[config.mk]
export PLATFORM = ihp-sg13g2
export DESIGN_NAME = ulpb_lc_handshake
export DESIGN_NICKNAME = d
export VERILOG_FILES = /design/src/rtl/ulpb_lc_handshake_pkg.sv /design/src/rtl/ulpb_sync2.sv /design/src/rtl/ulpb_lc_handshake.sv
export SDC_FILE = /design/constraint.sdc
export NUM_CORES = 1
export LEC_CHECK = 0
export ABC_AREA = 0
export BUFFER_PORTS_ARGS = -buffer_cell sg13g2_buf_2
export CAP_MARGIN = 40
export CORE_ASPECT_RATIO = 2
export CORE_MARGIN = 25
export CORE_UTILIZATION = 50
export DETAILED_ROUTE_END_ITERATION = 7
export PLACE_DENSITY = 0.86
export SLEW_MARGIN = 20
export SYNTH_ARGS = -nofsm -noshare
export SYNTH_HDL_FRONTEND = slang
export SYNTH_SLANG_ARGS = --single-unit
[constraint.sdc]
create_clock -name CLK -period 1 [get_ports CLK]
set_clock_uncertainty 0.05 [all_clocks]
set_input_delay 0.1 -clock CLK [delete_from_list [all_inputs] [get_ports CLK]]
set_output_delay 0.1 -clock CLK [all_outputs]
set_load 0.03 [all_outputs]
[src/rtl/ulpb_lc_handshake_pkg.sv]
// rtl/ulpb_lc_handshake_pkg.sv - shared widths, IO levels and FSM encodings for the LC handshake endpoint
package ulpb_lc_handshake_pkg;

    localparam int ULPB_ADDR_WIDTH = 8;
    localparam int ULPB_DATA_WIDTH = 32;

    // Isolation control levels, identical to the always-on domain definitions.
    localparam logic IO_HOLD    = 1'b1;
    localparam logic IO_RELEASE = 1'b0;

    typedef enum logic {
        RX_IDLE,
        RX_ACKED
    } rx_state_t;

    typedef enum logic [2:0] {
        TX_IDLE,
        TX_REQ_HI,
        TX_ACK_LO,
        TX_WAIT_RESP,
        TX_RESP
    } tx_state_t;

    // A simultaneous success and failure report is treated as a failure.
    function automatic logic resp_is_succ(input logic succ, input logic fail);
        return succ & ~fail;
    endfunction

endpackage

[src/rtl/ulpb_sync2.sv]
// rtl/ulpb_sync2.sv - two-flop level synchronizer
// Ports: clk, rst_n (async active-low), d (asynchronous level), q (synchronized level)
module ulpb_sync2 (
    input  logic clk,
    input  logic rst_n,
    input  logic d,
    output logic q
);

    logic meta;

    always_ff @(posedge clk or negedge rst_n) begin
        if (!rst_n) begin
            meta <= 1'b0;
            q    <= 1'b0;
        end else begin
            meta <= d;
            q    <= meta;
        end
    end

endmodule

[src/rtl/ulpb_lc_handshake.sv]
// rtl/ulpb_lc_handshake.sv - layer-side terminator of the BC<->LC four-phase RX/TX handshakes
// Ports: CLK/RESETn; RX_* from/to the bus controller; TX_*, PRIORITY, TX_RESP_ACK towards it;
//        USR_RX_* FIFO head and fail pulse to layer logic; USR_TX_* word offer and completion status.
module ulpb_lc_handshake
    import ulpb_lc_handshake_pkg::*;
#(
    parameter int ADDR_WIDTH = ULPB_ADDR_WIDTH,
    parameter int DATA_WIDTH = ULPB_DATA_WIDTH,
    parameter int RX_DEPTH   = 4
) (
    input  logic                  CLK,
    input  logic                  RESETn,
    input  logic [ADDR_WIDTH-1:0] RX_ADDR,
    input  logic [DATA_WIDTH-1:0] RX_DATA,
    input  logic                  RX_REQ,
    input  logic                  RX_PEND,
    input  logic                  RX_FAIL,
    output logic                  RX_ACK,
    output logic [ADDR_WIDTH-1:0] TX_ADDR,
    output logic [DATA_WIDTH-1:0] TX_DATA,
    output logic                  TX_PEND,
    output logic                  TX_REQ,
    output logic                  PRIORITY,
    input  logic                  TX_ACK,
    input  logic                  TX_SUCC,
    input  logic                  TX_FAIL,
    output logic                  TX_RESP_ACK,
    output logic                  USR_RX_VALID,
    input  logic                  USR_RX_READY,
    output logic [ADDR_WIDTH-1:0] USR_RX_ADDR,
    output logic [DATA_WIDTH-1:0] USR_RX_DATA,
    output logic                  USR_RX_PEND,
    output logic                  USR_RX_FAIL,
    input  logic                  USR_TX_VALID,
    output logic                  USR_TX_READY,
    input  logic [ADDR_WIDTH-1:0] USR_TX_ADDR,
    input  logic [DATA_WIDTH-1:0] USR_TX_DATA,
    input  logic                  USR_TX_PEND,
    input  logic                  USR_TX_PRIO,
    output logic                  USR_TX_DONE,
    output logic                  USR_TX_SUCC
);

    localparam int PW = $clog2(RX_DEPTH);
    localparam int EW = ADDR_WIDTH + DATA_WIDTH + 1;
    localparam logic [PW:0] FULL_CNT = (PW + 1)'(RX_DEPTH);

    // ------------------------------------------------------------------
    // Synchronizers for the asynchronous control levels
    // ------------------------------------------------------------------
    logic rx_req_s, rx_fail_s, tx_ack_s, tx_succ_s, tx_fail_s;

    ulpb_sync2 u_sync_rx_req  (.clk(CLK), .rst_n(RESETn), .d(RX_REQ),  .q(rx_req_s));
    ulpb_sync2 u_sync_rx_fail (.clk(CLK), .rst_n(RESETn), .d(RX_FAIL), .q(rx_fail_s));
    ulpb_sync2 u_sync_tx_ack  (.clk(CLK), .rst_n(RESETn), .d(TX_ACK),  .q(tx_ack_s));
    ulpb_sync2 u_sync_tx_succ (.clk(CLK), .rst_n(RESETn), .d(TX_SUCC), .q(tx_succ_s));
    ulpb_sync2 u_sync_tx_fail (.clk(CLK), .rst_n(RESETn), .d(TX_FAIL), .q(tx_fail_s));

    // ------------------------------------------------------------------
    // RX FIFO
    // ------------------------------------------------------------------
    logic [EW-1:0] fifo_mem [RX_DEPTH];
    logic [PW-1:0] wr_ptr, rd_ptr;
    logic [PW:0]   rx_count;
    logic          fifo_full;
    logic          rx_push, rx_pop;

    assign fifo_full    = (rx_count == FULL_CNT);
    assign USR_RX_VALID = (rx_count != '0);
    assign rx_pop       = USR_RX_VALID && USR_RX_READY;
    assign {USR_RX_ADDR, USR_RX_DATA, USR_RX_PEND} = fifo_mem[rd_ptr];

    always_ff @(posedge CLK or negedge RESETn) begin
        if (!RESETn) begin
            for (int i = 0; i < RX_DEPTH; i++) begin
                fifo_mem[i] <= '0;
            end
            wr_ptr   <= '0;
            rd_ptr   <= '0;
            rx_count <= '0;
        end else begin
            if (rx_push) begin
                fifo_mem[wr_ptr] <= {RX_ADDR, RX_DATA, RX_PEND};
                wr_ptr           <= wr_ptr + 1'b1;
            end
            if (rx_pop) begin
                rd_ptr <= rd_ptr + 1'b1;
            end
            case ({rx_push, rx_pop})
                2'b10:   rx_count <= rx_count + 1'b1;
                2'b01:   rx_count <= rx_count - 1'b1;
                default: rx_count <= rx_count;
            endcase
        end
    end

    // ------------------------------------------------------------------
    // RX FSM
    // ------------------------------------------------------------------
    rx_state_t rx_state, rx_state_nxt;
    logic      rx_ack_nxt;

    // A full FIFO withholds the acknowledge; that is the only backpressure the BC sees.
    assign rx_push = (rx_state == RX_IDLE) && rx_req_s && !fifo_full;

    always_ff @(posedge CLK or negedge RESETn) begin
        if (!RESETn) begin
            rx_state <= RX_IDLE;
            RX_ACK   <= 1'b0;
        end else begin
            rx_state <= rx_state_nxt;
            RX_ACK   <= rx_ack_nxt;
        end
    end

    always_comb begin
        rx_state_nxt = rx_state;
        case (rx_state)
            RX_IDLE:  if (rx_push)   rx_state_nxt = RX_ACKED;
            RX_ACKED: if (!rx_req_s) rx_state_nxt = RX_IDLE;
            default:                 rx_state_nxt = RX_IDLE;
        endcase
    end

    // Handshake outputs cross to the BC domain, so they come straight from flops.
    always_comb begin
        rx_ack_nxt = (rx_state_nxt == RX_ACKED);
    end

    logic rx_fail_d;

    always_ff @(posedge CLK or negedge RESETn) begin
        if (!RESETn) begin
            rx_fail_d   <= 1'b0;
            USR_RX_FAIL <= 1'b0;
        end else begin
            rx_fail_d   <= rx_fail_s;
            USR_RX_FAIL <= rx_fail_s && !rx_fail_d;
        end
    end

    // ------------------------------------------------------------------
    // TX FSM
    // ------------------------------------------------------------------
    tx_state_t tx_state, tx_state_nxt;
    logic      tx_resp_s;
    logic      msg_active;
    logic      tx_abort;
    logic      tx_accept;
    logic      tx_status;
    logic      tx_req_nxt, tx_resp_ack_nxt, tx_done_nxt;

    assign tx_resp_s = tx_succ_s || tx_fail_s;

    // A response outside the wait state is an early abort by the BC. In ACK_LO it only
    // counts while ACK is still high; once ACK is low the word has completed normally and
    // the response is picked up by the following state.
    always_comb begin
        tx_abort = 1'b0;
        case (tx_state)
            TX_IDLE:   tx_abort = tx_resp_s && msg_active;
            TX_REQ_HI: tx_abort = tx_resp_s;
            TX_ACK_LO: tx_abort = tx_resp_s && tx_ack_s;
            default:   tx_abort = 1'b0;
        endcase
    end

    assign USR_TX_READY = (tx_state == TX_IDLE) && !tx_abort;
    assign tx_accept    = USR_TX_READY && USR_TX_VALID;

    always_ff @(posedge CLK or negedge RESETn) begin
        if (!RESETn) begin
            tx_state    <= TX_IDLE;
            TX_REQ      <= 1'b0;
            TX_RESP_ACK <= 1'b0;
            USR_TX_DONE <= 1'b0;
        end else begin
            tx_state    <= tx_state_nxt;
            TX_REQ      <= tx_req_nxt;
            TX_RESP_ACK <= tx_resp_ack_nxt;
            USR_TX_DONE <= tx_done_nxt;
        end
    end

    always_comb begin
        tx_state_nxt = tx_state;
        case (tx_state)
            TX_IDLE: begin
                if (tx_abort)       tx_state_nxt = TX_RESP;
                else if (tx_accept) tx_state_nxt = TX_REQ_HI;
            end
            TX_REQ_HI: begin
                if (tx_abort)      tx_state_nxt = TX_RESP;
                else if (tx_ack_s) tx_state_nxt = TX_ACK_LO;
            end
            TX_ACK_LO: begin
                if (tx_abort)       tx_state_nxt = TX_RESP;
                else if (!tx_ack_s) tx_state_nxt = TX_PEND ? TX_IDLE : TX_WAIT_RESP;
            end
            TX_WAIT_RESP: if (tx_resp_s)  tx_state_nxt = TX_RESP;
            TX_RESP:      if (!tx_resp_s) tx_state_nxt = TX_IDLE;
            default:                      tx_state_nxt = TX_IDLE;
        endcase
    end

    always_comb begin
        tx_req_nxt      = (tx_state_nxt == TX_REQ_HI);
        tx_resp_ack_nxt = (tx_state_nxt == TX_RESP);
        tx_done_nxt     = (tx_state == TX_RESP) && (tx_state_nxt == TX_IDLE);
    end

    // TX datapath: latched word, message priority and completion status.
    always_ff @(posedge CLK or negedge RESETn) begin
        if (!RESETn) begin
            TX_ADDR     <= '0;
            TX_DATA     <= '0;
            TX_PEND     <= 1'b0;
            PRIORITY    <= 1'b0;
            msg_active  <= 1'b0;
            tx_status   <= 1'b0;
            USR_TX_SUCC <= 1'b0;
        end else begin
            if (tx_accept) begin
                TX_ADDR    <= USR_TX_ADDR;
                TX_DATA    <= USR_TX_DATA;
                TX_PEND    <= USR_TX_PEND;
                msg_active <= 1'b1;
                if (!msg_active) begin
                    PRIORITY <= USR_TX_PRIO;
                end
            end
            if (tx_abort) begin
                tx_status <= 1'b0;
            end else if (tx_state == TX_WAIT_RESP && tx_resp_s) begin
                tx_status <= resp_is_succ(tx_succ_s, tx_fail_s);
            end
            if (tx_done_nxt) begin
                USR_TX_SUCC <= tx_status;
                PRIORITY    <= 1'b0;
                msg_active  <= 1'b0;
            end
        end
    end

endmodule

[ihp-sg13g2_excerpts/config.mk]
# Excerpt of ihp-sg13g2/config.mk
# A value set with ?= is a default, which the design's own settings replace.
export DONT_USE_CELLS += \
sg13g2_lgcp_1 \
sg13g2_sighold \
sg13g2_slgcp_1 \
sg13g2_dfrbp_2
export CORE_MARGIN ?= 17.5
export PLACE_DENSITY ?= 0.65
export MIN_ROUTING_LAYER    ?= Metal2
export MAX_ROUTING_LAYER    ?= Metal5
[ihp-sg13g2_excerpts/tech.lef]
# Excerpt of ihp-sg13g2/lef/sg13g2_tech.lef
LAYER Metal2
  TYPE ROUTING ;
  DIRECTION VERTICAL ;
  PITCH 0.48 ;
  WIDTH 0.20 ;
END Metal2
LAYER Metal3
  TYPE ROUTING ;
  DIRECTION HORIZONTAL ;
  PITCH 0.42 ;
  WIDTH 0.20 ;
END Metal3
LAYER Metal4
  TYPE ROUTING ;
  DIRECTION VERTICAL ;
  PITCH 0.48 ;
  WIDTH 0.20 ;
END Metal4
LAYER Metal5
  TYPE ROUTING ;
  DIRECTION HORIZONTAL ;
  PITCH 0.42 ;
  WIDTH 0.20 ;
END Metal5
# Excerpt of ihp-sg13g2/lef/sg13g2_stdcell.lef
SITE CoreSite
  CLASS CORE ;
  SIZE 0.48 BY 3.78 ;
END CoreSite
[ihp-sg13g2_excerpts/setRC.tcl]
# Excerpt of ihp-sg13g2/setRC.tcl
# Resistance in kohm and capacitance in pF, per um of wire. Final timing uses extracted values instead.
set_layer_rc -layer Metal2 -resistance 2.53519E-03 -capacitance 1.69121E-04
set_layer_rc -layer Metal3 -resistance 1.54329E-03 -capacitance 1.82832E-04
set_layer_rc -layer Metal4 -resistance 6.31424E-04 -capacitance 1.66454E-04
set_layer_rc -layer Metal5 -resistance 6.84051E-04 -capacitance 8.57431E-05
set_wire_rc -signal -resistance 2.07259E-03 -capacitance 1.73072E-04
set_wire_rc -clock -resistance 2.48603E-03 -capacitance 1.44812E-04
[ihp-sg13g2_excerpts/cells.lib]
/* Excerpt of the cell library that the flow read, with its values unchanged. It holds, for a
   selection of cell families, the type with the most instances after synthesis of run 1. It also
   covers part of the worst setup path after synthesis of run 1. Some of that path's arcs have their
   delay table, with only the index points near the path's slews and loads. Of an arc's conditions,
   only those that set its delay on the path are kept. The other tables are samples, cut to their
   first index points. Other cells, attributes and tables are omitted. */
/* ihp-sg13g2/lib/sg13g2_stdcell_typ_1p20V_25C.lib */
library (sg13g2_stdcell_typ_1p20V_25C) {
  delay_model : table_lookup;
  capacitive_load_unit (1,pf);
  leakage_power_unit : "1pW";
  time_unit : "1ns";
  voltage_unit : "1V";
  nom_temperature : 25;
  nom_voltage : 1.2;
  operating_conditions (sg13g2_stdcell_typ_1p20V_25C) {
    process : 1;
    temperature : 25;
    voltage : 1.2;
  }
  power_lut_template (POWER_7x7ds1) {
    variable_1 : input_transition_time;
    variable_2 : total_output_net_capacitance;
  }
  lu_table_template (TIMING_DELAY_7x7ds1) {
    variable_1 : input_net_transition;
    variable_2 : total_output_net_capacitance;
  }
  power_lut_template (passive_POWER_7x1ds1) {
    variable_1 : input_transition_time;
  }
  cell (sg13g2_a21oi_2) {
    area : 14.5152;
    pin (Y) {
      direction : "output";
      function : "!((A1*A2)+B1)";
      timing () {
        related_pin : "B1";
        timing_sense : negative_unate;
        timing_type : combinational;
        when : "(A1 * !A2)";
        cell_rise (TIMING_DELAY_7x7ds1) {
          index_1 ("0.0186, 0.0966");
          index_2 ("0.001, 0.0468");
          values ( \
            "0.0401992, 0.177198", \
            "0.0660543, 0.212434" \
          );
        }
      }
    }
    pin (A1) {
      direction : "input";
      capacitance : 0.00581304;
    }
    pin (A2) {
      direction : "input";
      capacitance : 0.00608028;
    }
    pin (B1) {
      direction : "input";
      capacitance : 0.00564011;
    }
  }
  cell (sg13g2_and3_1) {
    area : 12.7008;
    pin (X) {
      direction : "output";
      function : "(A*B*C)";
      timing () {
        related_pin : "C";
        timing_sense : positive_unate;
        timing_type : combinational;
        cell_rise (TIMING_DELAY_7x7ds1) {
          index_1 ("0.0966, 0.174");
          index_2 ("0.001, 0.0234, 0.039");
          values ( \
            "0.132, 0.208011, 0.252019", \
            "0.152779, 0.230248, 0.274508" \
          );
        }
      }
    }
    pin (A) {
      direction : "input";
      capacitance : 0.00253572;
    }
    pin (B) {
      direction : "input";
      capacitance : 0.00251441;
    }
    pin (C) {
      direction : "input";
      capacitance : 0.00252248;
    }
  }
  cell (sg13g2_buf_4) {
    area : 14.5152;
    cell_leakage_power : 337.354;
    pin (X) {
      direction : "output";
      function : "A";
    }
    pin (A) {
      direction : "input";
      capacitance : 0.00370215;
    }
  }
  cell (sg13g2_buf_8) {
    area : 23.5872;
    pin (X) {
      direction : "output";
      function : "A";
      timing () {
        related_pin : "A";
        timing_sense : positive_unate;
        timing_type : combinational;
        cell_rise (TIMING_DELAY_7x7ds1) {
          index_1 ("0.0186, 0.0966, 0.174");
          index_2 ("0.001, 0.1872");
          values ( \
            "0.0558704, 0.128711", \
            "0.0936785, 0.167695", \
            "0.118276, 0.194256" \
          );
        }
      }
    }
    pin (A) {
      direction : "input";
      capacitance : 0.00856578;
    }
  }
  cell (sg13g2_dfrbpq_1) {
    area : 48.9888;
    cell_leakage_power : 510.516;
    pin (Q) {
      direction : "output";
      function : "IQ";
      timing () {
        related_pin : "CLK";
        timing_sense : non_unate;
        timing_type : rising_edge;
        cell_fall (TIMING_DELAY_7x7ds1) {
          index_1 ("0.0186, 0.0966, 0.174");
          index_2 ("0.0234, 0.039");
          values ( \
            "0.209118, 0.243731", \
            "0.246853, 0.281603", \
            "0.272107, 0.306819" \
          );
        }
      }
    }
    pin (CLK) {
      direction : "input";
      capacitance : 0.00276968;
      internal_power () {
        rise_power (passive_POWER_7x1ds1) {
          index_1 ("0.0186, 0.0966, 0.174");
          values ( \
            "0.0110468, 0.0106605, 0.0106869" \
          );
        }
      }
    }
    pin (D) {
      direction : "input";
      capacitance : 0.00141962;
    }
    pin (RESET_B) {
      direction : "input";
      capacitance : 0.00508666;
    }
    ff (IQ,IQN) {
      clear : "RESET_B'";
      clocked_on : "CLK";
      next_state : "D";
    }
  }
  cell (sg13g2_mux2_1) {
    area : 18.144;
    cell_leakage_power : 246.339;
    pin (X) {
      direction : "output";
      function : "(!S*A0)+(S*A1)";
      timing () {
        related_pin : "S";
        timing_sense : negative_unate;
        timing_type : combinational;
        when : "(A0 * !A1)";
        cell_fall (TIMING_DELAY_7x7ds1) {
          index_1 ("0.0186, 0.0966");
          index_2 ("0.001, 0.0234, 0.039");
          values ( \
            "0.138607, 0.204684, 0.240811", \
            "0.171992, 0.237997, 0.274246" \
          );
        }
      }
      internal_power () {
        related_pin : "S";
        rise_power (POWER_7x7ds1) {
          index_1 ("0.0186, 0.0966");
          index_2 ("0.001, 0.0234, 0.039");
          values ( \
            "0.00907677, 0.00945737, 0.00948487", \
            "0.00898543, 0.00934673, 0.00940513" \
          );
        }
      }
    }
    pin (A0) {
      direction : "input";
      capacitance : 0.00278055;
    }
    pin (A1) {
      direction : "input";
      capacitance : 0.00288461;
    }
    pin (S) {
      direction : "input";
      capacitance : 0.00505031;
    }
  }
}
---- Word-level counts from Yosys, hierarchy flattened ----
Cells that the tools add are included.
word-level totals
  logic and storage cells ................. 103
  output and inout bits ................... 91
  input port bits ......................... 92
  bits in registers ....................... 235
operators by class
  reduce and logical (&&, ||, !) cells .... 22
  magnitude comparators ................... 3
  equality and inequality tests ........... 10
  bitwise operators ....................... 5
  multiplexer cells ....................... 28
  $add $sub $neg .......................... 4
operators by type and width
  kind                 number
  $bwmux 164           1
  $mux 41              3
  $bmux 41 s2          1
  $demux 41 s2         1
  $mux 3               8
  $pmux 3 s5           1
  $logic_and 1x1->1    11
  $eq 3x3->1 const B   3
  $mux 1               9
  $eq 3x1->1 const B   2
  $eq 3x2->1 const B   2
  $ge 3x3->1 const B   2
  $logic_not 3->1      2
  $not 2->3            2
  $pmux 3 s2           1
  $reduce_bool 2->1    3
  $add 2x1->2 const B  2
  $add 3x1->3 const B  1
  $logic_not 1->1      3
  $lt 3x1->1 const B   1
  $pmux 1 s3           1
  $reduce_bool 3->1    1
  $sub 3x1->3 const B  1
  $eq 2x1->1 const B   1
  8 further kinds      9

---- Longest topological paths before layout ----
Gate-level depths: netlist of run 1.
  word-level depth ........................ 13
  mapped depth ............................ 7
  depth with buffers taken out ............ 4

---- Cells and area by module ----
From an unflattened synthesis of run 1, not the netlist that was laid out.
second synthesis, totals
  cell total of the unflattened synthesis .. 609
  area, all modules ....................... 18574.0 µm²
by module, submodules not included
  module             instances  sequential area each (µm²)  cells an instance  area an instance (µm²)
  ulpb_lc_handshake  1          10973.5                     599                18084.1
  ulpb_sync2         5          98.0                        2                  98.0

---- Least setup slack after synthesis of run 1 ----
No wires, ideal clock.
  path type ............................... reg-to-reg
  start point ............................. reg rx_state
  end point ............................... reg fifo_mem[0] (netlist bit)
  setup slack ............................. -186 ps
  required time ........................... 828 ps
  clock period less this slack ............ 1186 ps
  stages on the path, launching flop included .. 7
  setup time .............................. 122 ps
  path buffers ............................ 2
  arrival time ............................ 1014 ps
  cells stage by stage .................... dfrbpq_1 -> nand2b_2 -> a21oi_2 -> and3_1 -> buf_8 -> buf_16 -> mux2_1
between the ends
  cells in the longest elaborated chain, start to end .. 3
RTL lines
  item                             line                      source
  start: declaration               ulpb_lc_handshake.sv:100  rx_state_t rx_state, rx_state_nxt;
  start signal: assignment         ulpb_lc_handshake.sv:111  rx_state <= rx_state_nxt;
  $not 1->1                        --
  $logic_and 1x1->1 (2 in series)  ulpb_lc_handshake.sv:104  assign rx_push = (rx_state == RX_IDLE) && rx_req_s && !fifo_full;
  end signal: indexed assignment   ulpb_lc_handshake.sv:83   fifo_mem[wr_ptr] <= {RX_ADDR, RX_DATA, RX_PEND};
  end: declaration                 ulpb_lc_handshake.sv:62   logic [EW-1:0] fifo_mem [RX_DEPTH];
No other way between the ends.
A chain may end at the register's enable or synchronous reset.

---- Final worst setup path of run 1 ----
  start point ............................. reg rd_ptr[0]
  end point ............................... out USR_RX_DATA[23]
between the ends
  cells in the longest elaborated chain, start to end .. 4
RTL lines
  item                                         line                     source
  start: declaration                           ulpb_lc_handshake.sv:63  logic [PW-1:0] wr_ptr, rd_ptr;
  start signal: assignment                     ulpb_lc_handshake.sv:87  rd_ptr <= rd_ptr + 1'b1;
  $not 2->3 (not written as such)              ulpb_lc_handshake.sv:71  assign {USR_RX_ADDR, USR_RX_DATA, USR_RX_PEND} = fifo_mem[rd_ptr];
  $bmux 41 s2                                  ulpb_lc_handshake.sv:71
  $mux 41 (not written as such) (2 in series)  ulpb_lc_handshake.sv:71
  end: declaration                             ulpb_lc_handshake.sv:31  output logic [DATA_WIDTH-1:0] USR_RX_DATA,
No other way between the ends. The select of a mux whose other input is x is not followed.

---- The excerpt's cells in the synthesized netlist of run 1 ----
instances and area
  library cell      number  total area (µm²)
  dfrbpq_1          234     11463.4
  mux2_1            207     3755.8
  buf_4             13      188.7
  buf_8             1       23.6
  a21oi_2           1       14.5
  and3_1            1       12.7
  other types (26)  149     2986.5
  total             606     18445.2

---- Slew, load and delay along the worst setup path after synthesis of run 1 ----
No wires, ideal clock.
start of the path
  path type ............................... reg-to-reg
  clock arrival at the launching flip-flop .. 0.0000 ns
arcs
  library cell  pins      edges         slew at the input (ns)  fanout  load capacitance (pF)  arc delay (ns)
  dfrbpq_1      CLK -> Q  rise -> fall  0.0000                  4       0.0376                 0.2317
  nand2b_2      A_N -> Y  fall -> fall  0.1210                  6       0.0196                 0.1731
  a21oi_2       B1 -> Y   fall -> rise  0.0755                  6       0.0200                 0.1188
  and3_1        C -> X    rise -> rise  0.1141                  1       0.0087                 0.1630
  buf_8         A -> X    rise -> rise  0.0546                  5       0.0744                 0.1023
  buf_16        A -> X    rise -> rise  0.0511                  10      0.0510                 0.0816
  mux2_1        S -> X    rise -> fall  0.0280                  1       0.0014                 0.1439
at the end point
  arrival time ............................ 1.0143 ns
  required time ........................... 0.8284 ns
  setup slack ............................. -0.1859 ns

==> results by stage, run 1 <==
Global routing:
- The number of global-route vias before repair was 7,407.
- The number of antenna violations at the first check in global routing came to 0.
- The overflow left after global routing is 0.
- Entering global routing, the biggest net connects 9 pins.
- The first global-routing pass estimated 60.47 mm of wire.
- For this run, the total global-route usage over all layers was measured as 9.173%.

Yosys:
- The average cell area after synthesis is 30.44 sq um.
- The proportion of netlist area held by the largest area contributor is 62.15%.
- The share of the Yosys chip area taken by registers is 62.15%.
- For this run, the number of Yosys warnings is 1.
- dfrbpq_1 is the most common cell in the netlist.
- The synthesized netlist net count is 698.
- Ranked by total cell area, the synthesized netlist is headed by dfrbpq_1 (62%), mux2_1 (20%), mux4_1 (8.5%), buf_16 (3.0%), buf_4 (1.0%).
- Counting every instance in the synthesized netlist gives 606.
- The synthesized flop and latch total is 234.
- Among all flip-flop cells after synthesis, the most frequent one is dfrbpq_1.
- The number of library cell types mapped by synthesis is 32.
- The biggest area contributor in the post-synthesis netlist is dfrbpq_1.
- The mapped netlist covers 0.01845 sq mm.
- In the synthesized netlist, the cells that appear most often are dfrbpq_1 (234), mux2_1 (207), mux4_1 (41), buf_4 (13), buf_16 (12).

STA:
- The worst hold margin is 0.1291 ns.
- The smallest clock period supported by the final layout is computed as 1.250 ns.
- For this run, the top clock speed supported by timing is 800.0 MHz.
- The max-fanout violation count came to 0.
- The worst-case setup margin in the final layout is -0.2500 ns.
- For the pin with the worst max-slew slack, the measured transition is 0.2609 ns.
- The number of endpoints failing setup at the final stage is 247.
- The worst path uses 125.0% of the clock period.
- The tightest slew margin relative to the limit is 89.59%.
- The setup total negative slack is -37.30 ns.
- Setup repair after global routing could not meet its margin everywhere.
- The final number of max-transition violations is 0.
- The final hold violation count was 0.

Clock network:
- TritonCTS built the clock tree.
- The H-tree was split into 3 levels.
- The maximum buffer depth of the clock tree is 3.
- The clock buffer count from CTS is 39.
- After clock tree synthesis, the clock-pin slew on the worst setup and hold paths is 0.02 ns.
- CTS placed an instance of buf_8 at the clock tree root.
- The clock sink count is 234.
- The latest clock arrival within the worst-skew pair is 0.29 ns.

Layout:
- The diode insertion count for antenna repair is 0.
- The growth of design area from synthesis to finish is 41.68%.
- The share of post-route cells with drive strength above 1 is 33.97%.
- The final layout net count is 1,130.

Route:
- In the detailed route, the total length drawn on Metal3 is 14.96 mm.
- Using the TritonRoute via totals, the vias-per-cell ratio works out to 6.628.
- The post-route Metal2 wirelength is 25.58 mm.
- The detail route stage leaves a number of antenna-violating nets equal to 0.
- The final layout contains routed wiring with a total length of 42.35 mm.
- The first detailed-routing pass ran for 4 iterations.
- In this run, the number of DRC markers left after iteration 0 of detailed routing was 440.
- Summed over all nets, wire length on Metal4 after detailed routing comes to 1.795 mm.
- The routed length per placed instance is 40.76 microns.
- Summing over every cut layer, the via total after detailed routing is 6,886.
- After detailed routing, the number of remaining DRC violations is 0.
- The highest metal layer used by the detailed router is Metal5.

Die:
- The design received a total of 0 well taps at floorplan.
- The initial utilization of the core area, before any placement, comes to 50.77%.
- The I/O pin count is 183.
- The floorplan step defined a die boundary enclosing 0.05976 sq mm.
- The x dimension of the die is 185.8 microns.
- The count of standard-cell rows is 71.
- Measured along the y axis, the die boundary spans 321.6 microns.
- The core region is 0.03633 sq mm.

Run:
- Across the run, the number of max-cap violations was 0.

Setup path:
- STA classifies the critical path endpoint as a primary output.
- The worst setup path is launched from a flop.
- Setup slack on the worst reg-to-reg path comes out at -0.25 ns.
- Data on the critical path arrives at its endpoint at 1.10 ns.
- The maximum single-stage delay on the critical path is 0.25 ns.
- Walking the worst path, the cells encountered are buf_8 -> buf_16 -> buf_16 -> mux4_1 -> buf_8.
- The slowest stage of the critical path is the mux4_1 cell.
- The capture instance of the worst register-to-register path is TX_ADDR[0]$_DFFE_PN0P_.
- The highest net fanout along the worst path is 7.
- The critical path class is reg2out.
- For the worst setup path, the data required time is 0.85 ns.
- The worst reg-to-reg path cell count is 6.
- The startpoint identified for the worst register-to-register timing path is u_sync_tx_succ.q$_DFF_PN0_.
- The origin of the worst setup path is rd_ptr[0]$_DFFE_PN0P_.

Outcome:
- The checks that failed: setup timing.
- The flow ran to the end, but the final reports show violations.

Power and ir drop:
- In this run the power density over the cells is 1705 mW/mm^2.
- Across the VDD grid, the largest voltage drop is 19.18 mV.
- Summed over all cells, the static leakage comes to 969.3 nW.

Placement:
- Input and output buffers added on the ports amount to 182.
- The final estimated routing congestion in global placement is 0.5573.
- The post-place setup slack is -0.1747 ns.
- The half-perimeter wire length after placement is 27.42 mm.

Min path:
- In this run the worst hold path is classified as in2async.
-- cell families (layout without fill, tap and decap cells) --
kind of cell | after synthesis | in the layout | share of synthesized area (%)
muxes | 248 | 248 | 28.83
DFF | 234 | 234 | 62.15
and+or+nand+nor | 47 | 47 | 2.351
buffers and inverters | 47 | 480 | 4.938
AOI/OAI and AO/OA | 26 | 26 | 1.416
xor gates and xnor gates | 4 | 4 | 0.3148
-- sequential cells by signal (all words and copies together), names as in the netlist, 2 cells and up --
name and count:
TX_ADDR 8, TX_DATA 32, fifo_mem 164, rd_ptr 2
rx_count 3, tx_state 2, wr_ptr 2
-- layout by cell type (no fill, tap or decap), types with 2 or more instances in the layout --
cell type	n
mux4_1	41
nand2b_2	2
buf_4	42
a21oi_1	10
nor3_2	3
buf_2	163
o21ai_1	10
nor2_1	6
dlygate4sd3_1	90
buf_16	72
dfrbpq_1	227
xnor2_1	3
nand2_2	2
nand2_1	6
nor2_2	2
nor3_1	2
mux2_1	207
a221oi_1	2
dfrbpq_2	7
inv_1	5
buf_1	52
and2_1	2
nand3_1	4
nand3b_1	3
nor4_2	2
or2_1	2
nand2b_1	3
a21o_1	2
buf_8	55
nor2b_1	6
-- metal layers --
| metal | vias up | GRT usage, % |
|---|---|---|
| Metal5 | - | 0 |
| Metal4 | 2 | 0.5899 |
| Metal3 | 176 | 11.63 |
| Metal2 | 3367 | 26.05 |
| Metal1 | 3341 | - |
-- per-stage QoR --
stage	std cells	utilization (%)	area, sq um	power [mW]
floorplan	606	-	18650	28.71
global route	1039	71.94	26130	46.06
global placement	877	57.67	20950	32.86
finish	1039	71.94	26130	44.57
CTS	1027	69.93	25410	43.15
detailed placement	877	57.67	20950	33.16
-- power breakdown --
part | switching [mW] | internal [mW]
clock | 2.83 | 5.45
combinational | 6.69 | 9.18
sequential | 1.79 | 18.6
-- how the worst max path moves through the flow --
stage	to
2_1_floorplan	fifo_mem[0]$_DFFE_PN0P_
3_3_place_gp	fifo_mem[36]$_DFFE_PN0P_
3_5_place_dp	fifo_mem[35]$_DFFE_PN0P_
6_report	USR_RX_DATA[23]
4_1_cts	USR_RX_DATA[21]
5_1_grt	USR_RX_DATA[31]
-- worst max-delay path: cells and delay by family, from the launching register on --
family	cells	cell delay (ns)
buffers and inverters	4	0.35
muxes	1	0.25
DFF	1	0.20
-- layout make-up --
cell class              instances  area, sq um
inverters                       6        34.47
fillers                      1240        10200
flip-flops and latches        234        11480
multi-input cells             325         6124
repair buffers                432         6789
clock buffers                  42         1709
-- repair_timing --
action | in CTS | in global routing
setup buffers | 18 | 15
pin swaps | 1 | 4
endpoints found under the hold margin | 213 | 0
setup endpoints to repair | 238 | 259
hold buffers | 90 | 0
gates resized for setup | 112 | 65
cloned | 0 | 0
Power figures use the tool's default switching activity.
==> run 2: changes to the inputs <==
- MAX_ROUTING_LAYER: not set -> Metal4
==> run 2 against run 1 <==
  * The run still ends with setup timing unresolved
  * Sequential share of layout area increased by 0.064 points
  * Global-route usage increased by 3.5 points
  * Sequential cell count unchanged
  * Critical path type unchanged
  * Die area unchanged
  * Worst hold slack about the same
  * Core utilization decreased by 0.10 points
  * First-iteration DRC count decreased by 1.4%
  * Via count decreased by 0.65%
  * Non-clock buffer count decreased by 1
  * Critical endpoint is now USR_RX_DATA[31]
  * Clock-buffer cell count unchanged
  * Combinational power about the same
  * Clock power about the same
  * Largest power group unchanged
==> results by stage, run 2 (same netlist as run 1, synthesis figures left out) <==
Placement:
- The standard cell area after detailed placement is 0.02095 sq mm (unchanged).
- The final estimated routing congestion in global placement is 0.6737 (+21%).
- The post-place setup slack is -0.1747 ns (unchanged).
- The half-perimeter wire length after placement came to 27.42 mm (unchanged).
- The count of placed standard cells including taps was 877 (unchanged).
- The count of input and output buffers was 182 (unchanged).

Setup path:
- The highest net fanout along the worst path is 5 (-2).
- The data required time of the critical path was 0.85 ns (about the same).
- The capturing element type of the critical path is a primary output.
- The critical path data arrival time came to 1.14 ns (+0.04 ns).
- The worst setup path is launched from a flop.
- The critical path class is reg2out.

Clock network:
- The latest clock arrival within the worst-skew pair is 0.29 ns (about the same).
- The clock sink count is 234 (unchanged).
- The level count of the clock H-tree was 3 (unchanged).
- The root buffer selected by CTS is buf_8.
- TritonCTS built the clock tree.
- The clock buffer count from CTS is 39 (unchanged).
- The maximum buffer depth of the clock tree was 3 (unchanged).
- The clock transition at the register clock pins on the worst setup and hold paths after CTS is 0.02 ns (about the same).

Die:
- The area of the die is 0.05976 sq mm (unchanged).
- The I/O pin count is 183 (unchanged).
- The height of the die was 321.6 microns (unchanged).
- The initial core utilization is 50.77% (unchanged).
- The floorplan core area came to 0.03633 sq mm (unchanged).
- The count of standard-cell rows is 71 (unchanged).
- The x dimension of the die was 185.8 microns (unchanged).
- The tap cell count came to 0 (unchanged).

Power and ir drop:
- The net switching fraction of the power is 25.44% (+0.064 points).
- The worst voltage drop across the vdd grid is 20.17 mV (+5.2%).
- The total design power came to 44.51 mW (-0.14%).
- The portion of total power attributed to sequential cells is 45.9% (about the same).
- The reported net switching power came to 11.32 mW (+0.11%).
- The internal power contribution was 33.18 mW (-0.23%).
- The portion of total power attributed to combinational logic is 35.5% (about the same).
- The power density normalized to cell area is 1706 mW/mm^2 (about the same).
- The clock share of power came to 18.6% (about the same).
- The leakage power of the design is 972.5 nW (+0.33%).

STA:
- The worst-case setup margin in the final layout is -0.2897 ns (-0.03970 ns).
- The final number of max-transition violations was 0 (unchanged).
- The final hold violation count is 0 (unchanged).
- The tightest slew margin relative to the limit came to 89.71% (+0.11 points).
- The post-route clock period utilization is 129.0% (+4.0 points).
- The number of endpoints failing setup at the final stage is 247 (unchanged).
- Setup repair after global routing could not meet its margin everywhere.
- The transition time at the pin with the least slew margin is 0.2581 ns (-0.002813 ns).
- The setup total negative slack is -36.52 ns (+0.7805 ns).
- The maximum achievable frequency is 775.4 MHz (-3.1%).
- The max-fanout violation count came to 0 (unchanged).
- The time the final worst path needs with I/O delays and setup came to 1.290 ns (+0.03970 ns).

Layout:
- The final layout net count came to 1,129 (-0.088%).
- The number of flip-flops in the largest register is 164 (unchanged).
- The filler cell count is 1,229 (-0.89%).
- The most common library cell in the layout ignoring fill and taps is dfrbpq_1.
- The share of post-route cells with drive strength above 1 came to 34.01% (about the same).
- In the layout the commonest cells are dfrbpq_1 (227), mux2_1 (207), buf_2 (163).
- The finished layout cell area came to 0.02609 sq mm (-0.15%).
- The number of cells in the finished layout apart from fillers is 1,038 (-0.096%).
- The growth of design area from synthesis to finish is 41.47%.
- The largest registers in the layout are fifo_mem: 164 flops, TX_DATA: 32 flops, TX_ADDR: 8 flops.
- The diode insertion count for antenna repair was 0 (unchanged).
- Ranked by flip-flop count, first place goes to fifo_mem.

Route:
- The number of DRC markers after the initial detailed-route iteration is 434 (-1.4%).
- The via total after detailed routing is 6,841 (-0.65%).
- The via count normalized by instance count is 6.591 (-0.56%).
- The detailed-route wire length was 42.56 mm (+0.50%).
- The remaining design rule violation count is 0 (unchanged).
- The routed length per placed instance was 41.00 microns (+0.60%).
- The residual antenna-violating net count after detailed routing is 0 (unchanged).
- The number of detailed-route iterations in the first pass is 4 (unchanged).

Global routing:
- The overflow left after global routing came to 0 (unchanged).
- The number of antenna violations at the first check in global routing is 0 (unchanged).
- The number of global-route vias before repair is 7,414 (+0.095%).
- The overall routing resource usage is 12.68% (+3.5 points).
- The largest net degree at the start of global routing is 9 (unchanged).
- The global-route wire length before repair came to 60.83 mm (+0.61%).

Run:
- The number of maximum-capacitance violations was 0 (unchanged).

Outcome:
- The flow ran to the end, but the final reports show violations.
- The final reports fail on setup timing.

Min path:
- In this run the worst hold path is classified as in2async.
[run 2: final timing paths]
path | from | to | cells after the start | slack (ns)
max | rd_ptr[0]$_DFFE_PN0P_ | USR_RX_DATA[31] | 5 | -0.29
min | RESETn | fifo_mem[126]$_DFFE_PN0P_ | 2 | 0.13
max reg2reg | u_sync_tx_succ.q$_DFF_PN0_ | TX_ADDR[0]$_DFFE_PN0P_ | 6 | -0.25
min reg2reg | u_sync_rx_fail.meta$_DFF_PN0_ | u_sync_rx_fail.q$_DFF_PN0_ | 0 | 0.14
max in group asynchronous | RESETn | fifo_mem[162]$_DFFE_PN0P_ | 3 | 0.32
min in group CLK | u_sync_rx_fail.meta$_DFF_PN0_ | u_sync_rx_fail.q$_DFF_PN0_ | 0 | 0.14
[run 2: through the flow]
step,hold slack (ns),util [%]
2_1_floorplan,0.08223,-
3_3_place_gp,0.1342,57.67
3_5_place_dp,0.1367,57.67
4_1_cts,0.1064,69.93
5_1_grt,0.1070,71.83
6_report,0.1292,71.83
[run 2: routing by layer]
| metal | global-route usage, % | wire length, microns | up-vias |
|---|---|---|---|
| Metal1 | - | - | 3332 |
| Metal5 | - | 0 | - |
| Metal2 | 26.17 | 25630 | 3334 |
| Metal3 | 11.58 | 15040 | 175 |
| Metal4 | 0.5899 | 1893 | 0 |
[run 2: timing repair]
action                                 CTS  global route
pin swaps                                1             4
resized for setup                      112            63
endpoints found under the hold margin  213             0
hold buffers                            90             0
setup buffers                           18            14
setup endpoints to repair              238           259
[run 2: critical path, cell delays in order, from the launching register on]
cell and delay (ns):
dfrbpq_2 0.20, buf_8 0.08, buf_16 0.08, buf_16 0.08
mux4_1 0.30, buf_8 0.12
[run 2: final cells by class]
type                    instances  area [sq um]  area share [%]
clock buffers                  42          1709           6.550
inverters                       6         34.47          0.1321
multi-input cells             325          6124           23.47
flip-flops and latches        234         11480           43.98
repair buffers                431          6751           25.87
[run 2: power groups by stage]
stage | sequential (mW) | clock (mW) | combinational (mW)
after floorplan | 20.5 | 0 | 8.20
after global placement | 20.1 | 0 | 12.7
after detailed placement | 20.3 | 0 | 12.9
after CTS | 20.2 | 8.22 | 14.7
after global routing | 20.8 | 8.61 | 16.6
final | 20.4 | 8.26 | 15.8
==> run 3: changes to the inputs <==
- PLACE_DENSITY: 0.86 -> 0.83
- clock period: 1 -> 1.4 ns (I/O delays scaled with it)
==> run 3 against run 2 <==
  * Highest routed layer unchanged
  * Core utilization is 8.0 points lower
  * Register-to-register slack better by 0.33 ns
  * Critical endpoint is now TX_ADDR[4]$_DFFE_PN0P_
  * Wire length decreased by 13%
  * Largest power group unchanged
  * Critical path type is now reg2reg
  * Critical path depth unchanged
  * Sequential share of layout area increased by 5.5 points
  * Largest cell class unchanged
  * The run now ends clean
  * Die area unchanged
  * Non-clock buffer count fell by 73
  * Worst hold slack got worse by 0.11 ns
==> results by stage, run 3 (same netlist as run 1, synthesis figures left out) <==
Outcome:
- The flow ran to the end, and the final reports show no timing, DRC or antenna violations.

Placement:
- The half-perimeter wire length after placement is 26.60 mm (-3.0%).
- The count of input and output buffers was 182 (unchanged).
- The standard cell area after detailed placement was 0.02033 sq mm (-3.0%).
- The final estimated routing congestion in global placement is 0.7547 (+12%).

Clock network:
- The latest clock arrival within the worst-skew pair is 0.28 ns (about the same).
- The root buffer selected by CTS is buf_8.
- The clock buffer count from CTS is 39 (unchanged).
- The clock sink count is 234 (unchanged).
- The clock transition at the register clock pins on the worst setup and hold paths after CTS was 0.03 ns (about the same).
- The TritonCTS clock tree is done.
- The level count of the clock H-tree was 3 (unchanged).
- The maximum buffer depth of the clock tree came to 3 (unchanged).

Setup path:
- The highest net fanout along the worst path was 8 (+3).
- The type of origin of the critical path is a flop.
- The critical path class is reg2reg.
- The capturing element type of the critical path is a flop.
- The register-to-register setup slack is 0.08 ns (+0.33 ns).
- The critical path data arrival time came to 1.43 ns (+0.29 ns).
- The source of the worst register-to-register timing path is u_sync_tx_succ.q$_DFF_PN0_.
- The worst reg-to-reg path cell count is 5 (-1).
- The endpoint identified for the worst register-to-register timing path is TX_ADDR[4]$_DFFE_PN0P_.
- The data required time of the critical path is 1.50 ns (+0.65 ns).

Layout:
- Leaving out fill and tap cells, the most frequent cells in the layout are dfrbpq_1 (232), mux2_1 (207), buf_2 (206).
- The share of post-route cells with drive strength above 1 was 29.02% (-5.0 points).
- The most common library cell in the layout ignoring fill and taps is dfrbpq_1.
- The number of flip-flops in the largest register is 164 (unchanged).
- The final layout net count is 1,056 (-6.5%).
- The growth of design area from synthesis to finish is 25.64%.
- The largest registers in the layout are fifo_mem: 164 flops, TX_DATA: 32 flops, TX_ADDR: 8 flops.
- The diode insertion count for antenna repair came to 0 (unchanged).
- The finished layout cell area is 0.02318 sq mm (-11%).
- The filler cell count is 1,532 (+25%).
- The largest register by flop count is fifo_mem.

STA:
- Counting I/O delays and the setup requirement, the final critical path takes 1.322 ns.
- The number of endpoints failing setup at the final stage is 0 (-100%).
- In the finished design, the share of the clock period the worst path needs comes to 94.45%.
- The maximum achievable frequency is 756.2 MHz.
- The transition time at the pin with the least slew margin is 0.3013 ns (+0.04320 ns).
- The tightest slew margin relative to the limit is 87.98% (-1.7 points).
- Setup repair after global routing left no endpoint under its margin.
- The max-fanout violation count is 0 (unchanged).
- The final hold violation count is 0 (unchanged).
- The setup total negative slack is 0 ns (+36.52 ns).
- The final number of max-transition violations is 0 (unchanged).

Min path:
- The path type of the worst min-delay path is in2reg.
- The hold-critical path endpoint is fifo_mem[8]$_DFFE_PN0P_.
- The worst min-delay path startpoint is RX_DATA[7].
- The cell depth of the worst hold path is 2.

Global routing:
- The global-route wire length before repair came to 54.48 mm (-10%).
- The largest net degree at the start of global routing was 9 (unchanged).
- The overflow left after global routing was 0 (unchanged).
- The overall routing resource usage is 11.23% (-1.5 points).
- The number of global-route vias before repair was 6,863 (-7.4%).
- The number of antenna violations at the first check in global routing is 0 (unchanged).

Die:
- The height of the die came to 321.6 microns (unchanged).
- The area of the die came to 0.05976 sq mm (unchanged).
- The count of standard-cell rows is 71 (unchanged).
- The floorplan core area is 0.03633 sq mm (unchanged).
- The I/O pin count came to 183 (unchanged).
- The tap cell count is 0 (unchanged).
- The initial core utilization is 50.77% (unchanged).
- The x dimension of the die is 185.8 microns (unchanged).

Power and ir drop:
- The power density normalized to cell area is 1262 mW/mm^2 (-26%).
- The leakage power of the design is 1060 nW (+9.0%).
- The worst voltage drop across the vdd grid is 9.905 mV (-51%).
- The total design power is 29.24 mW (-34%).

Route:
- The number of DRC markers after the initial detailed-route iteration is 356 (-18%).
- The detailed-route wire length was 37.05 mm (-13%).
- The residual antenna-violating net count after detailed routing is 0 (unchanged).
- The remaining design rule violation count is 0 (unchanged).
- The via count normalized by instance count is 6.532 (-0.89%).
- The via total after detailed routing came to 6,303 (-7.9%).
- The routed length per placed instance is 38.39 microns (-6.4%).
- The number of detailed-route iterations in the first pass is 4 (unchanged).

Run:
- The number of maximum-capacitance violations came to 0 (unchanged).
-- run 3: per-layer routing --
layer | up-vias | wire [microns] | track usage, %
Metal5 | - | 0 | -
Metal4 | 0 | 705 | 0.05974
Metal3 | 108 | 15960 | 12.13
Metal2 | 3015 | 20390 | 21.27
Metal1 | 3180 | - | -
-- run 3: worst max-delay path by stage --
stage | end | start | slack [ns]
after floorplan | fifo_mem[0]$_DFFE_PN0P_ | rx_state$_DFF_PN0_ | 0.21
after global placement | fifo_mem[12]$_DFFE_PN0P_ | rx_count[0]$_DFFE_PN0P_ | 0.12
after detailed placement | TX_ADDR[0]$_DFFE_PN0P_ | RESETn | 0.002
after CTS | USR_RX_DATA[12] | rd_ptr[0]$_DFFE_PN0P_ | 0.03
after global routing | TX_DATA[16]$_DFFE_PN0P_ | u_sync_tx_succ.q$_DFF_PN0_ | 0.001
final | TX_ADDR[4]$_DFFE_PN0P_ | u_sync_tx_succ.q$_DFF_PN0_ | 0.08
-- run 3: layout make-up --
type | count | area (sq um) | share of cell area, %
clock buffers | 42 | 1709 | 7.375
multi-input cells | 325 | 6071 | 26.20
repair buffers | 358 | 3896 | 16.81
flip-flops and latches | 234 | 11470 | 49.48
inverters | 6 | 32.66 | 0.1409
-- run 3: critical path: stages (launching register included) --
cell and delay (ns):
dfrbpq_1 0.20, o21ai_1 0.18, nand3_1 0.26, buf_8 0.15, buf_2 0.14, mux2_1 0.20
-- run 3: through the flow --
stage / instances / hold slack, ns / worst slack (ns) / utilization, %
floorplan: 606 / 0.1222 / 0.2141 / -
CTS: 950 / 0.00005623 / 0.02687 / 63.17
global placement: 851 / 0.1353 / 0.1246 / 55.92
finish: 965 / 0.02357 / 0.07766 / 63.79
global route: 965 / 0.001065 / 0.001357 / 63.79
detailed placement: 853 / 0.1362 / 0.002237 / 55.96
-- run 3: repair_timing --
item,4_1_cts,5_1_grt
pin swaps,0,2
setup buffers,0,6
resized for setup,3,6
hold endpoints to repair,61,14
setup endpoints to repair,23,62
hold buffers,55,9
cloned,0,0
-- run 3: where the power goes --
group | total [mW] | internal [mW] | switching [mW]
registers | 14.5 | 13.3 | 1.16
logic | 8.92 | 4.68 | 4.24
clock network | 5.85 | 3.89 | 1.96
